**src/rtl/cp0_pkg.sv**
```systemverilog
// Purpose: shared CP0 register numbers, bit positions and the interrupt priority encoder.
// Latency: n/a (constants and a combinational helper only).
// Backpressure: none.
package cp0_pkg;

    // CP0 register numbers
    localparam logic [4:0] REG_COUNT   = 5'd9;
    localparam logic [4:0] REG_COMPARE = 5'd11;
    localparam logic [4:0] REG_STATUS  = 5'd12;
    localparam logic [4:0] REG_CAUSE   = 5'd13;
    localparam logic [4:0] REG_EPC     = 5'd14;

    // Bit positions inside Status / Cause
    localparam int BIT_IE       = 0;
    localparam int BIT_EXL      = 1;
    localparam int BIT_IM_LO    = 8;
    localparam int BIT_IP_TIMER = 15;
    localparam int BIT_IP_HW_LO = 10;
    localparam int BIT_IP_SW_LO = 8;

    // Highest set bit wins; returns 0 for an all-zero vector.
    function automatic logic [2:0] prio_enc(input logic [7:0] v);
        logic [2:0] id;
        id = 3'd0;
        for (int i = 0; i < 8; i++) begin
            if (v[i]) id = 3'(i);
        end
        return id;
    endfunction

endpackage

```
**src/rtl/cp0_timer.sv**
```systemverilog
// Purpose: prescaler + Count/Compare timer with a sticky TI pending flag.
// Latency: Count/Compare/TI update on the clock edge; writes visible next cycle.
// Backpressure: none; register writes are always accepted.
//
// Ports: clock/reset (async active-low), count_we/compare_we write strobes,
// wr_data write value, count/compare register values, ti timer pending.
module cp0_timer #(
    parameter int PRESCALE = 1
) (
    input  logic        clock,
    input  logic        reset,
    input  logic        count_we,
    input  logic        compare_we,
    input  logic [31:0] wr_data,
    output logic [31:0] count,
    output logic [31:0] compare,
    output logic        ti
);

    localparam int PS_W = (PRESCALE > 1) ? $clog2(PRESCALE) : 1;
    localparam logic [PS_W-1:0] PS_LAST = PS_W'(PRESCALE - 1);

    logic [PS_W-1:0] prescaler;
    logic            tick;
    logic [31:0]     count_inc;

    assign tick      = (prescaler == PS_LAST);
    assign count_inc = count + 32'd1;

    always_ff @(posedge clock or negedge reset) begin
        if (!reset) begin
            prescaler <= '0;
            count     <= '0;
        end else if (count_we) begin
            // A software write overrides the increment and restarts the prescaler.
            prescaler <= '0;
            count     <= wr_data;
        end else if (tick) begin
            prescaler <= '0;
            count     <= count_inc;
        end else begin
            prescaler <= prescaler + 1'b1;
        end
    end

    always_ff @(posedge clock or negedge reset) begin
        if (!reset) begin
            compare <= '0;
            ti      <= 1'b0;
        end else if (compare_we) begin
            // Writing Compare is the only way to acknowledge the timer.
            compare <= wr_data;
            ti      <= 1'b0;
        end else if (tick && !count_we && (count_inc == compare)) begin
            // Match against the post-increment value so TI rises with Count.
            ti <= 1'b1;
        end
    end

endmodule

```
**src/rtl/cp0_irq.sv**
```systemverilog
// Purpose: CP0 with Status/Cause/EPC, vectored maskable interrupts and Count/Compare timer.
// Latency: irq registered once (1 cycle to TakenInterrupt); reads combinational.
// Backpressure: none; MTC0/ERET are accepted every cycle.
//
// Ports: clock/reset (async active-low); wr_data/regnum/MTC0 register write;
// regnum/rd_data register read; next_pc saved to EPC when an interrupt is taken;
// ERET clears EXL; irq level external lines; TakenInterrupt/int_id winning line.
module cp0_irq
    import cp0_pkg::*;
#(
    parameter int NUM_IRQ  = 5,
    parameter int PC_W     = 30,
    parameter int PRESCALE = 1
) (
    input  logic               clock,
    input  logic               reset,
    input  logic [31:0]        wr_data,
    input  logic [4:0]         regnum,
    input  logic [PC_W-1:0]    next_pc,
    input  logic               MTC0,
    input  logic               ERET,
    input  logic [NUM_IRQ-1:0] irq,
    output logic [31:0]        rd_data,
    output logic [PC_W-1:0]    EPC,
    output logic               TakenInterrupt,
    output logic [2:0]         int_id
);

    logic [7:0]         im;
    logic               ie;
    logic               exl;
    logic [1:0]         ip_sw;
    logic [NUM_IRQ-1:0] irq_q;
    logic [31:0]        count;
    logic [31:0]        compare;
    logic               ti;
    logic [15:0]        ip_full;
    logic [7:0]         pending;

    cp0_timer #(
        .PRESCALE (PRESCALE)
    ) u_timer (
        .clock      (clock),
        .reset      (reset),
        .count_we   (MTC0 && (regnum == REG_COUNT)),
        .compare_we (MTC0 && (regnum == REG_COMPARE)),
        .wr_data    (wr_data),
        .count      (count),
        .compare    (compare),
        .ti         (ti)
    );

    // Cause.IP in its architectural position; bits 7:0 are always zero.
    always_comb begin
        ip_full = '0;
        ip_full[BIT_IP_TIMER] = ti;
        for (int i = 0; i < NUM_IRQ; i++) begin
            ip_full[BIT_IP_HW_LO + i] = irq_q[i];
        end
        ip_full[BIT_IP_SW_LO +: 2] = ip_sw;
    end

    assign pending        = ip_full[15:8] & im;
    assign TakenInterrupt = ie & ~exl & (|pending);
    assign int_id         = prio_enc(pending);

    always_ff @(posedge clock or negedge reset) begin
        if (!reset) begin
            im    <= '0;
            ie    <= 1'b0;
            exl   <= 1'b0;
            ip_sw <= '0;
            irq_q <= '0;
            EPC   <= '0;
        end else begin
            irq_q <= irq;
            if (MTC0 && (regnum == REG_STATUS)) begin
                im <= wr_data[BIT_IM_LO +: 8];
                ie <= wr_data[BIT_IE];
            end
            if (MTC0 && (regnum == REG_CAUSE)) begin
                ip_sw <= wr_data[BIT_IP_SW_LO +: 2];
            end
            // Taking an interrupt requires EXL=0, so it never races an effective ERET.
            if (TakenInterrupt) begin
                exl <= 1'b1;
            end else if (ERET) begin
                exl <= 1'b0;
            end
            // The hardware-saved return address beats a software EPC write.
            if (TakenInterrupt) begin
                EPC <= next_pc;
            end else if (MTC0 && (regnum == REG_EPC)) begin
                EPC <= wr_data[PC_W+1:2];
            end
        end
    end

    always_comb begin
        rd_data = '0;
        case (regnum)
            REG_COUNT:   rd_data = count;
            REG_COMPARE: rd_data = compare;
            REG_STATUS:  rd_data = {16'b0, im, 6'b0, exl, ie};
            REG_CAUSE:   rd_data = {ip_full[15:8], 8'b0} | 32'h0;
            REG_EPC:     rd_data[PC_W+1:0] = {EPC, 2'b00};
            default:     rd_data = '0;
        endcase
    end

endmodule

```
**config.mk**
```make
export PLATFORM = ihp-sg13g2
export DESIGN_NAME = cp0_irq
export DESIGN_NICKNAME = d
export VERILOG_FILES = /design/src/rtl/cp0_pkg.sv /design/src/rtl/cp0_timer.sv /design/src/rtl/cp0_irq.sv
export SDC_FILE = /design/constraint.sdc
export NUM_CORES = 1
export LEC_CHECK = 0
export BUFFER_PORTS_ARGS = -buffer_cell sg13g2_buf_2
export CORE_ASPECT_RATIO = 1.4
export CORE_UTILIZATION = 35
export DETAILED_ROUTE_END_ITERATION = 8
export PLACE_DENSITY = 0.55
export SLEW_MARGIN = 15
export SYNTH_ARGS = -nofsm -noshare
export SYNTH_HDL_FRONTEND = slang
export SYNTH_SLANG_ARGS = --single-unit
export TNS_END_PERCENT = 10
```
**constraint.sdc**
```tcl
create_clock -name clock -period 4.3 [get_ports clock]
set_input_delay 0.86 -clock clock [delete_from_list [all_inputs] [get_ports clock]]
set_output_delay 0.86 -clock clock [all_outputs]
set_load 0.05 [all_outputs]
```
==> reports/metrics.yaml, run 1 <==
status: "finished with violations"
violations: "fanout limit"
p_leak_uw: 1.44
power_frac_comb_pct: 27.9
clk_pin_slew_ns: 0.03
clock_skew_ns: 0.0179
crit_chain: "buf_2, inv_1, nor4_1, buf_2, and2_1, buf_1, a22oi_1, nand2_1, buf_2"
dp_hpwl_mm: 24.7
grt_pass1_vias: 6369
reg2reg_depth: 9
row_count: 60
clock.fmax_mhz: 307
core_area_um2: 36900
startpoint_type: "input port"
io_pins: 142
critPathMaxStageDelay_ns: 0.48
die-area_um2: 52200
gp_congestion: 0.519
power_frac_seq_pct: 50.5
cts.hold.buffers_added: 0
fillers: 2369
critPathArrivalTime_ns: 2.39
netlist_area_um2: 13000
r2r-start: "u_timer.count[3]$_DFF_PN0_"
p_int_uw: 2830
avgSynthCellArea_um2: 15.7
start_util_pct: 35.3
cts_buffers: 17
synth-main-ff-cell: "dfrbpq_1"
syn_nets: 906
hold_path_depth: 1
drtIter0Drc: 299
die_h_um: 263
pwr-share-clk_pct: 21.5
cap_viol_max_count: 0
post-route-min-period_ns: 3.25
crit_fanout: 8
ys_seq_area_share_pct: 42.1
port_buffers: 141
switching_share_pct: 29.1
cts-resized-gates: 0
layout-drive-gt1-share_pct: 16.8
setup.worst_path.end_class: "primary output"
area_delta_synth_final_pct: 14.3
totalWireLength_mm: 30.2
track_usage_pct: 7.74
grt_max_degree: 17
synthCells: 830
switchingPower_uw: 1160
irDropWorstVdd_mv: 4.43
final-setup-viol-count: 0
clk_path_buf_depth: 2
postCtsSetupBuffers: 0
n_tap_cell: 0
drv_fanout: 1
antenna_cells: 0
power_density_nw_per_um2: 268
antenna_found_initial: 0
grt_setup_unrepaired: "no"
yosysWarningCount: 1
tns_ns: 0
grt_remaining_overflow: 0
nets: 1066
rr_endpoint: "u_timer.ti$_DFFE_PN0P_"
r2r_slack_ns: 2.00
viasPerCell: 6.26
layout_commonest_cell: "buf_2"
min_path_type: "flip-flop to flip-flop"
critPathKind: "input port to primary output"
maxSlewViolCount: 0
fin_crit_sh_pct: 75.7
cts_sinks: 112
drc: 0
dr.pass1.iters: 4
min_to: "im[0]$_DFFE_PN0P_"
hold_start: "im[0]$_DFFE_PN0P_"
die_x_um: 198
htree_levels: 4
critical-path-slowest-cell: "nor4_1"
wl_per_cell_um: 30.6
grt_first_pass_wirelength_mm: 45.4
worst_pin_slew_ns: 0.557
tritoncts: "done"
slew_headroom_pct: 77.8
cp_common_cell: "buf_2"
yosysUniqueCellTypes: 32
cp.required_ns: 3.44
timing.hold.ws_ns: 0.332
ctsRootBufferMaster: "buf_8"
ys_ff_latch: 112
ant_nets: 0
clkLatencyLatePin_ns: 0.32
hold_viol: 0
final_cell_mix: "buf_2, dfrbpq_1, mux2_1, buf_1, a21oi_1"
via_count: 6185
## worst max-delay path by stage
stage	from	cells past startpoint	endpoint
finish	regnum[0]	9	rd_data[15]
global route	regnum[0]	9	rd_data[15]
detailed placement	regnum[0]	9	rd_data[13]
global placement	regnum[0]	9	rd_data[14]
CTS	regnum[0]	9	rd_data[14]
floorplan	regnum[1]	6	rd_data[17]
## power by group through the flow
| stage | Sequential, uW | Combinational [uW] | Clock, uW |
|---|---|---|---|
| floorplan | 2150 | 702 | 0 |
| global placement | 2030 | 1110 | 0 |
| detailed placement | 2030 | 1120 | 0 |
| CTS | 2020 | 1120 | 869 |
| global route | 2060 | 1210 | 909 |
| finish | 2020 | 1120 | 860 |
## synthesized netlist by cell type, drive strengths merged (5+ instances only)
cell    number  share of area, %
xor2        18               2.0
a21oi       78               5.5
inv         41               1.7
nor2        52               2.9
nand2b      14              0.97
and4        11               1.2
nor2b       38               2.6
and3         5              0.49
and2        15               1.0
a22oi       53               4.4
dfrbpq     112                42
xnor2       33               3.7
nand2       63               3.5
o21ai       46               3.2
nor3        13              0.96
mux2        80                11
nor4        14               1.4
or2          5              0.35
buf         83               6.0
nand3       20               1.4
nand4       19               1.6
## kinds of logic after synthesis
kind of cell | count (synthesis) | share of synthesized area [%]
flip-flops | 112 | 42.1
multiplexers | 80 | 11.1
XOR/XNOR | 51 | 5.68
buffers and inverters | 124 | 7.73
AO/OA/AOI/OAI | 185 | 13.9
AND/OR/NAND/NOR | 278 | 19.4
## stage by stage
stage / cell area (um2) / setup WS, ns / power [uW] / std cells / util [%]
3_5_place_dp: 14100 / 1.05 / 3160 / 971 / 38.3
2_1_floorplan: 13000 / 1.61 / 2860 / 830 / -
3_3_place_gp: 14100 / 1.10 / 3150 / 971 / 38.3
6_report: 14900 / 1.05 / 4000 / 988 / 40.3
4_1_cts: 14900 / 1.04 / 4020 / 988 / 40.3
5_1_grt: 14900 / 0.895 / 4180 / 988 / 40.3
## state kept, by name, summed over array words and instances (netlist names)
signal	cells
ie	1
EPC	30
u_timer.count	32
u_timer.ti	1
ip_sw	2
im	8
u_timer.compare	32
exl	1
irq_q	5
## final cells by class
| type | instances | area, um2 | area share (%) |
|---|---|---|---|
| clock buffer | 17 | 749 | 5.03 |
| sequential | 112 | 5490 | 36.8 |
| inverter | 41 | 223 | 1.50 |
| timing repair buffer | 224 | 1890 | 12.7 |
| multi-input combinational | 594 | 6540 | 43.9 |
## metal layers
metal	wire length (um)	part of all wire, %	global-route usage, %
Metal4	333	1.1	0
Metal2	16500	55	19.4
Metal5	4	0.013	0
Metal3	13400	44	12.3
## worst max-delay path: cells and delay by family
kind	cells	cell delay, ns
buffers and inverters	5	0.74
AND/OR/NAND/NOR	3	0.66
AO/OA/AOI/OAI	1	0.14
Note: power is estimated with default switching activity, not from simulation.
==> run 2: changes to the inputs <==
Settings changed: ABC_AREA set to 1, PLACE_DENSITY 0.55 to 0.56.
Clock period 4.3 ns to 3.27 ns, I/O delays scaled along.
==> reports/metrics.yaml, run 2 <==
min_path_type: "flip-flop to flip-flop"
maxSlewViolCount: 0  # unchanged
power_density_nw_per_um2: 361  # +35%
irDropWorstVdd_mv: 5.17  # +17%
drv_fanout: 1  # unchanged
antenna_cells: 0  # unchanged
dr.pass1.iters: 4  # unchanged
synth-main-ff-cell: "dfrbpq_1"
avgSynthCellArea_um2: 13.7  # -13%
placed_area_um2: 13100  # -7.1%
reg_top3: "u_timer.compare x32, u_timer.count x32, EPC x30"
fin_area_um2: 13900  # -6.4%
antenna_found_initial: 0  # unchanged
setup.worst_path.end_class: "flip-flop"
cp.required_ns: 3.45  # about the same
grt_pass1_vias: 6338  # -0.49%
p_leak_uw: 1.22  # -15%
viasPerCell: 5.82  # -7.0%
gp_congestion: 0.518  # -0.33%
post-route-min-period_ns: 2.91
crit_fanout: 6  # -2
dp_hpwl_mm: 24.0  # -2.9%
multi_input_area_um2: 5320  # -19%
p_total_uw: 5040  # +26%
area_delta_synth_final_pct: 19.9
r2r_slack_ns: 0.36  # -1.64 ns
synthCells: 849  # +2.3%
fin_crit_sh_pct: 88.9
cts_sinks: 112  # unchanged
n_tap_cell: 0  # unchanged
drtIter0Drc: 335  # +12%
violations: "fanout limit"
startpoint_type: "flip-flop"
yosysWarningCount: 1  # unchanged
synthTopCellsByArea: "dfrbpq_1, nand2_1, nand3_1, o21ai_1, inv_1"
port_buffers: 141  # unchanged
worst_pin_slew_ns: 0.423  # -0.134 ns
drc: 0  # unchanged
muxShareOfSynthArea_pct: 0.624  # -11 points
grt_first_pass_wirelength_mm: 44.6  # -1.9%
critical-path-slowest-cell: "dfrbpq_1"
regArea_um2: 5490  # unchanged
crit_chain: "nand3_1, nor3_2, nand4_1, buf_2, nor3_2, nand4_1, nor3_2, nand4_1, nor3_2, nand4_1, nor2_2, nand3_1, nor2_2, nand2_2, nand2b_2, nand2_2, nand2_2, nand2_2, nor2_2, nand2_2, a21oi_2"
synth-simple-area-share_pct: 32.6  # +13 points
syn_nets: 925  # +2.1%
fillers: 2076  # -12%
yosysUniqueCellTypes: 28  # -13%
track_usage_pct: 8.41  # +0.67 points
ys_ff_latch: 112  # unchanged
htree_levels: 4  # unchanged
io_pins: 142  # unchanged
grt_max_degree: 17  # unchanged
slew_headroom_pct: 83.1  # +5.4 points
yosysTopAreaCell: "dfrbpq_1"
hold_viol: 0  # unchanged
clk_pin_slew_ns: 0.03  # about the same
final_cell_mix: "nand2_1, buf_2, dfrbpq_1"
wl_per_cell_um: 28.1  # -8.1%
die_h_um: 251  # -4.8%
cp_common_cell: "nand2_2"
nets: 1125  # +5.5%
die-area_um2: 47400  # -9.2%
ctsRootBufferMaster: "buf_8"
ys_seq_area_share_pct: 47.2  # +5.1 points
layout-drive-gt1-share_pct: 17.4  # +0.58 points
final-setup-viol-count: 0  # unchanged
grt_remaining_overflow: 0  # unchanged
layout_commonest_cell: "nand2_1"
synth_commonest_cells: "nand2_1, dfrbpq_1, nand3_1"
die_x_um: 189  # -4.6%
critPathKind: "flip-flop to flip-flop"
grt_setup_unrepaired: "no"
via_count: 6093  # -1.5%
synth_comb_area_leader: "simple AND/OR/NAND/NOR gates"
critPathMaxStageDelay_ns: 0.24  # -0.24 ns
clock.fmax_mhz: 344
tns_ns: 0  # unchanged
ant_nets: 0  # unchanged
netlist_area_um2: 11600  # -11%
status: "finished with violations"
core_area_um2: 32500  # -12%
clock_skew_ns: 0.00296  # -0.0149 ns
clk_path_buf_depth: 2  # unchanged
totalWireLength_mm: 29.4  # -2.6%
synth_top_area_share_pct: 47.2  # +5.1 points
cap_viol_max_count: 0  # unchanged
row_count: 56  # -6.7%
cts_buffers: 17  # unchanged
tritoncts: "done"
yosysMostFrequentCell: "nand2_1"
critPathArrivalTime_ns: 3.08  # +0.69 ns
synthXorXnorAreaFrac_pct: 3.00  # -2.7 points
synth_compound_area_share_pct: 9.61  # -4.3 points
clkLatencyLatePin_ns: 0.30  # -0.02 ns
start_util_pct: 35.8  # +0.44 points
run 2: cell count changes in the layout (fill, tap and decap cells not counted), sizes merged, moves of 11 or more:
| cell | change |
|---|---|
| nand2 | +174 |
| nand3 | +81 |
| mux2 | -76 |
| inv | +46 |
| a22oi | -40 |
| nor2b | -34 |
| a21oi | -33 |
| xor2 | -16 |
| nor4 | -13 |
| o21ai | +13 |
| and2 | -12 |
| and4 | -11 |
| nor3 | +11 |
| xnor2 | -11 |
run 2: worst paths after layout:
| kind | from | end | cells after the start |
|---|---|---|---|
| min in group asynchronous | reset | u_timer.compare[2]$_DFFE_PN0P_ | 1 |
| min | im[5]$_DFFE_PN0P_ | im[5]$_DFFE_PN0P_ | 2 |
| min reg2reg | im[5]$_DFFE_PN0P_ | im[5]$_DFFE_PN0P_ | 2 |
| max in group asynchronous | reset | EPC[18]$_DFFE_PN0P_ | 5 |
| max | u_timer.count[0]$_DFF_PN0_ | u_timer.ti$_DFFE_PN0P_ | 21 |
| max reg2reg | u_timer.count[0]$_DFF_PN0_ | u_timer.ti$_DFFE_PN0P_ | 21 |
run 2: repair_timing:
item,in CTS,in global routing
setup buffers,0,7
hold buffers,0,0
resized for setup,0,0
setup endpoints to repair,0,1
run 2: cells by family after synthesis:
| group | after synthesis |
|---|---|
| xor+xnor | 24 |
| buf+inv | 132 |
| simple gates | 458 |
| mux | 4 |
| compound gates | 119 |
| flops | 112 |
run 2: where the power goes:
| group | internal, uW | total, uW | switching (uW) |
|---|---|---|---|
| sequential | 2410 | 2670 | 255 |
| combinational | 433 | 1230 | 801 |
| clock | 733 | 1140 | 403 |
| total | 3580 | 5040 | 1460 |
run 2: cell type report:
cell class,count,share of cell area [%]
clock buffer,17,5.38
inverter,87,3.40
multi-input combinational,605,38.2
sequential,112,39.4
timing repair buffer,226,13.7
run 2: critical path, delay by kind of cell, from the launching register on:
kind            cells  cell delay [ns]
buf+inv             1             0.11
flops               1             0.24
simple gates       19             2.40
compound gates      1             0.05
run 2: stage by stage:
stage               hold WS (ns)  setup slack, ns  utilization (%)  cells
finish                     0.301            0.364             42.9   1047
global route               0.321           0.0891             42.9   1047
CTS                        0.303            0.260             42.7   1040
detailed placement         0.296            0.265             40.4   1023
global placement           0.294            0.391             40.4   1023
floorplan                  0.276            0.732                -    849
run 2: metal layers:
metal,vias to the layer above,global-route usage (%),wire (um)
Metal5,-,0,0
Metal4,0,0.105,469
Metal3,81,12.5,12400
Metal2,2742,22.2,16500
Metal1,3270,-,-
==> run 3: changes to the inputs <==
Settings changed: CORE_MARGIN set to 20.
Clock period 3.27 ns to 3.3 ns, I/O delays scaled along.
==> reports/metrics.yaml, run 3 (synthesis results as in run 2) <==
clock_skew_ns: 0.00491  # +0.00195 ns
cts_buffers: 17  # unchanged
layout-drive-gt1-share_pct: 17.5  # +0.12 points
grt_remaining_overflow: 0  # unchanged
cts.hold.buffers_added: 0  # unchanged
die-area_um2: 49600  # +4.7%
layout_commonest_cell: "nand2_1"
hold_viol: 0  # unchanged
placed_area_um2: 13100  # -0.22%
worst_slack_ns: 0.319  # -0.0444 ns
path_buf_inv: 1  # unchanged
cts_sinks: 112  # unchanged
start_util_pct: 35.8  # unchanged
min_path_type: "flip-flop to flip-flop"
ctsRootBufferMaster: "buf_8"
maxSlewViolCount: 0  # unchanged
drv_fanout: 1  # unchanged
totalWireLength_mm: 29.6  # +0.73%
top_layer: "Metal4"
post-route-min-period_ns: 2.98  # +0.0744 ns
via_count: 6192  # +1.6%
cap_viol_max_count: 0  # unchanged
viasPerCell: 5.95  # +2.3%
grt_setup_unrepaired: "no"
row_count: 56  # unchanged
fillers: 2115  # +1.9%
setup.worst_path.end_class: "flip-flop"
ant_nets: 0  # unchanged
status: "finished with violations"
critical-path-slowest-cell: "dfrbpq_1"
dr.pass1.iters: 4  # unchanged
wl_metal4_um: 701  # +49%
fin_area_um2: 13900  # -0.36%
track_usage_pct: 8.07  # -0.34 points
critPathMaxStageDelay_ns: 0.25  # about the same
grt_first_pass_wirelength_mm: 44.6  # about the same
p_leak_uw: 1.22  # -0.22%
irDropWorstVdd_mv: 3.89  # -25%
startpoint_type: "flip-flop"
clock.fmax_mhz: 335  # -2.5%
clk_pin_slew_ns: 0.03  # about the same
drtIter0Drc: 315  # -6.0%
reg_top3: "u_timer.compare x32, u_timer.count x32, EPC x30"
io_pins: 142  # unchanged
die_x_um: 194  # +2.6%
power_density_nw_per_um2: 359  # -0.61%
critPathArrivalTime_ns: 3.16  # +0.08 ns
crit_chain: "nand3_1, nor3_2, nand4_1, buf_2, nor3_2, nand4_1, nor3_2, nand4_1, nor3_2, nand4_1, nor2_2, nand3_1, nor2_2, nand2_2, nand2b_2, nand2_2, nand2_2, nand2_2, nor2_2, nand2_2, a21oi_2"
fin_crit_sh_pct: 90.3  # +1.4 points
metal2_length_mm: 16.2  # -2.2%
final-setup-viol-count: 0  # unchanged
cp_top_family: "simple AND/OR/NAND/NOR gates"
grt_max_degree: 17  # unchanged
htree_levels: 4  # unchanged
port_buffers: 141  # unchanged
tritoncts: "done"
critPathKind: "flip-flop to flip-flop"
slew_headroom_pct: 87.0  # +3.9 points
tns_ns: 0  # unchanged
wl_per_cell_um: 28.5  # +1.4%
antenna_found_initial: 0  # unchanged
final_cell_mix: "nand2_1, buf_2, dfrbpq_1"
drc: 0  # unchanged
cp_common_cell: "nand2_2"
antenna_cells: 0  # unchanged
area_delta_synth_final_pct: 19.4
pre_cts_slack_ns: 0.303  # +0.0375 ns
dp_hpwl_mm: 24.3  # +1.1%
die_h_um: 256  # +2.0%
clk_path_buf_depth: 2  # unchanged
cp.required_ns: 3.48  # +0.03 ns
clkLatencyLatePin_ns: 0.30  # about the same
violations: "fanout limit"
grt_pass1_vias: 6470  # +2.1%
n_tap_cell: 0  # unchanged
worst_pin_slew_ns: 0.325  # -0.0982 ns
nets: 1118  # -0.62%
wl_metal3_mm: 12.8  # +2.8%
crit_fanout: 6  # unchanged
core_area_um2: 32500  # unchanged
gp_congestion: 0.520  # +0.50%
run 3: cell types whose count changed in the layout (fill, tap and decap cells not counted), sizes merged:
cell | before | now
buf | 243 | 236
run 3: layout make-up:
type	instances	area (um2)	area share, %
inverter	87	474	3.41
sequential	112	5490	39.5
clock buffer	17	749	5.40
timing repair buffer	219	1850	13.4
multi-input combinational	605	5320	38.3
run 3: report_power, final:
group | switching [uW] | internal, uW | total (uW)
combinational | 799 | 428 | 1230
clock | 391 | 726 | 1120
sequential | 254 | 2390 | 2640
total | 1440 | 3540 | 4990
run 3: through the flow:
stage	total power [uW]	std cells	utilization, %	hold WS [ns]
after floorplan	3450	849	-	0.276
after global placement	3890	1019	40.3	0.294
after detailed placement	3890	1019	40.3	0.299
after CTS	5020	1036	42.6	0.308
after global routing	5210	1040	42.7	0.315
final	4990	1040	42.7	0.306
run 3: layer usage:
layer	vias up	GRT usage, %
Metal1	3281	-
Metal2	2809	20.6
Metal3	102	12.4
Metal4	0	0.0441
Metal5	-	0
run 3: what timing repair did:
item / in CTS / in global routing
setup buffers: 0 / 4
endpoints found under the setup margin: 0 / 1
gates resized for setup: 0 / 0
run 3: path summary, 6_finish.rpt:
check	slack, ns	end	depth (start not counted)	start
setup / recovery	0.32	u_timer.ti$_DFFE_PN0P_	21	u_timer.count[0]$_DFF_PN0_
hold / removal	0.31	im[7]$_DFFE_PN0P_	2	im[7]$_DFFE_PN0P_
setup reg to reg	0.32	u_timer.ti$_DFFE_PN0P_	21	u_timer.count[0]$_DFF_PN0_
hold reg to reg	0.31	im[7]$_DFFE_PN0P_	2	im[7]$_DFFE_PN0P_
max in group asynchronous	1.96	EPC[13]$_DFFE_PN0P_	4	reset
min in group asynchronous	0.62	u_timer.count[5]$_DFF_PN0_	1	reset
run 3: worst min-delay path: stages, from the launching register on:
cell and delay (ns):
dfrbpq_1 0.19, nand2_1 0.04, o21ai_1 0.04
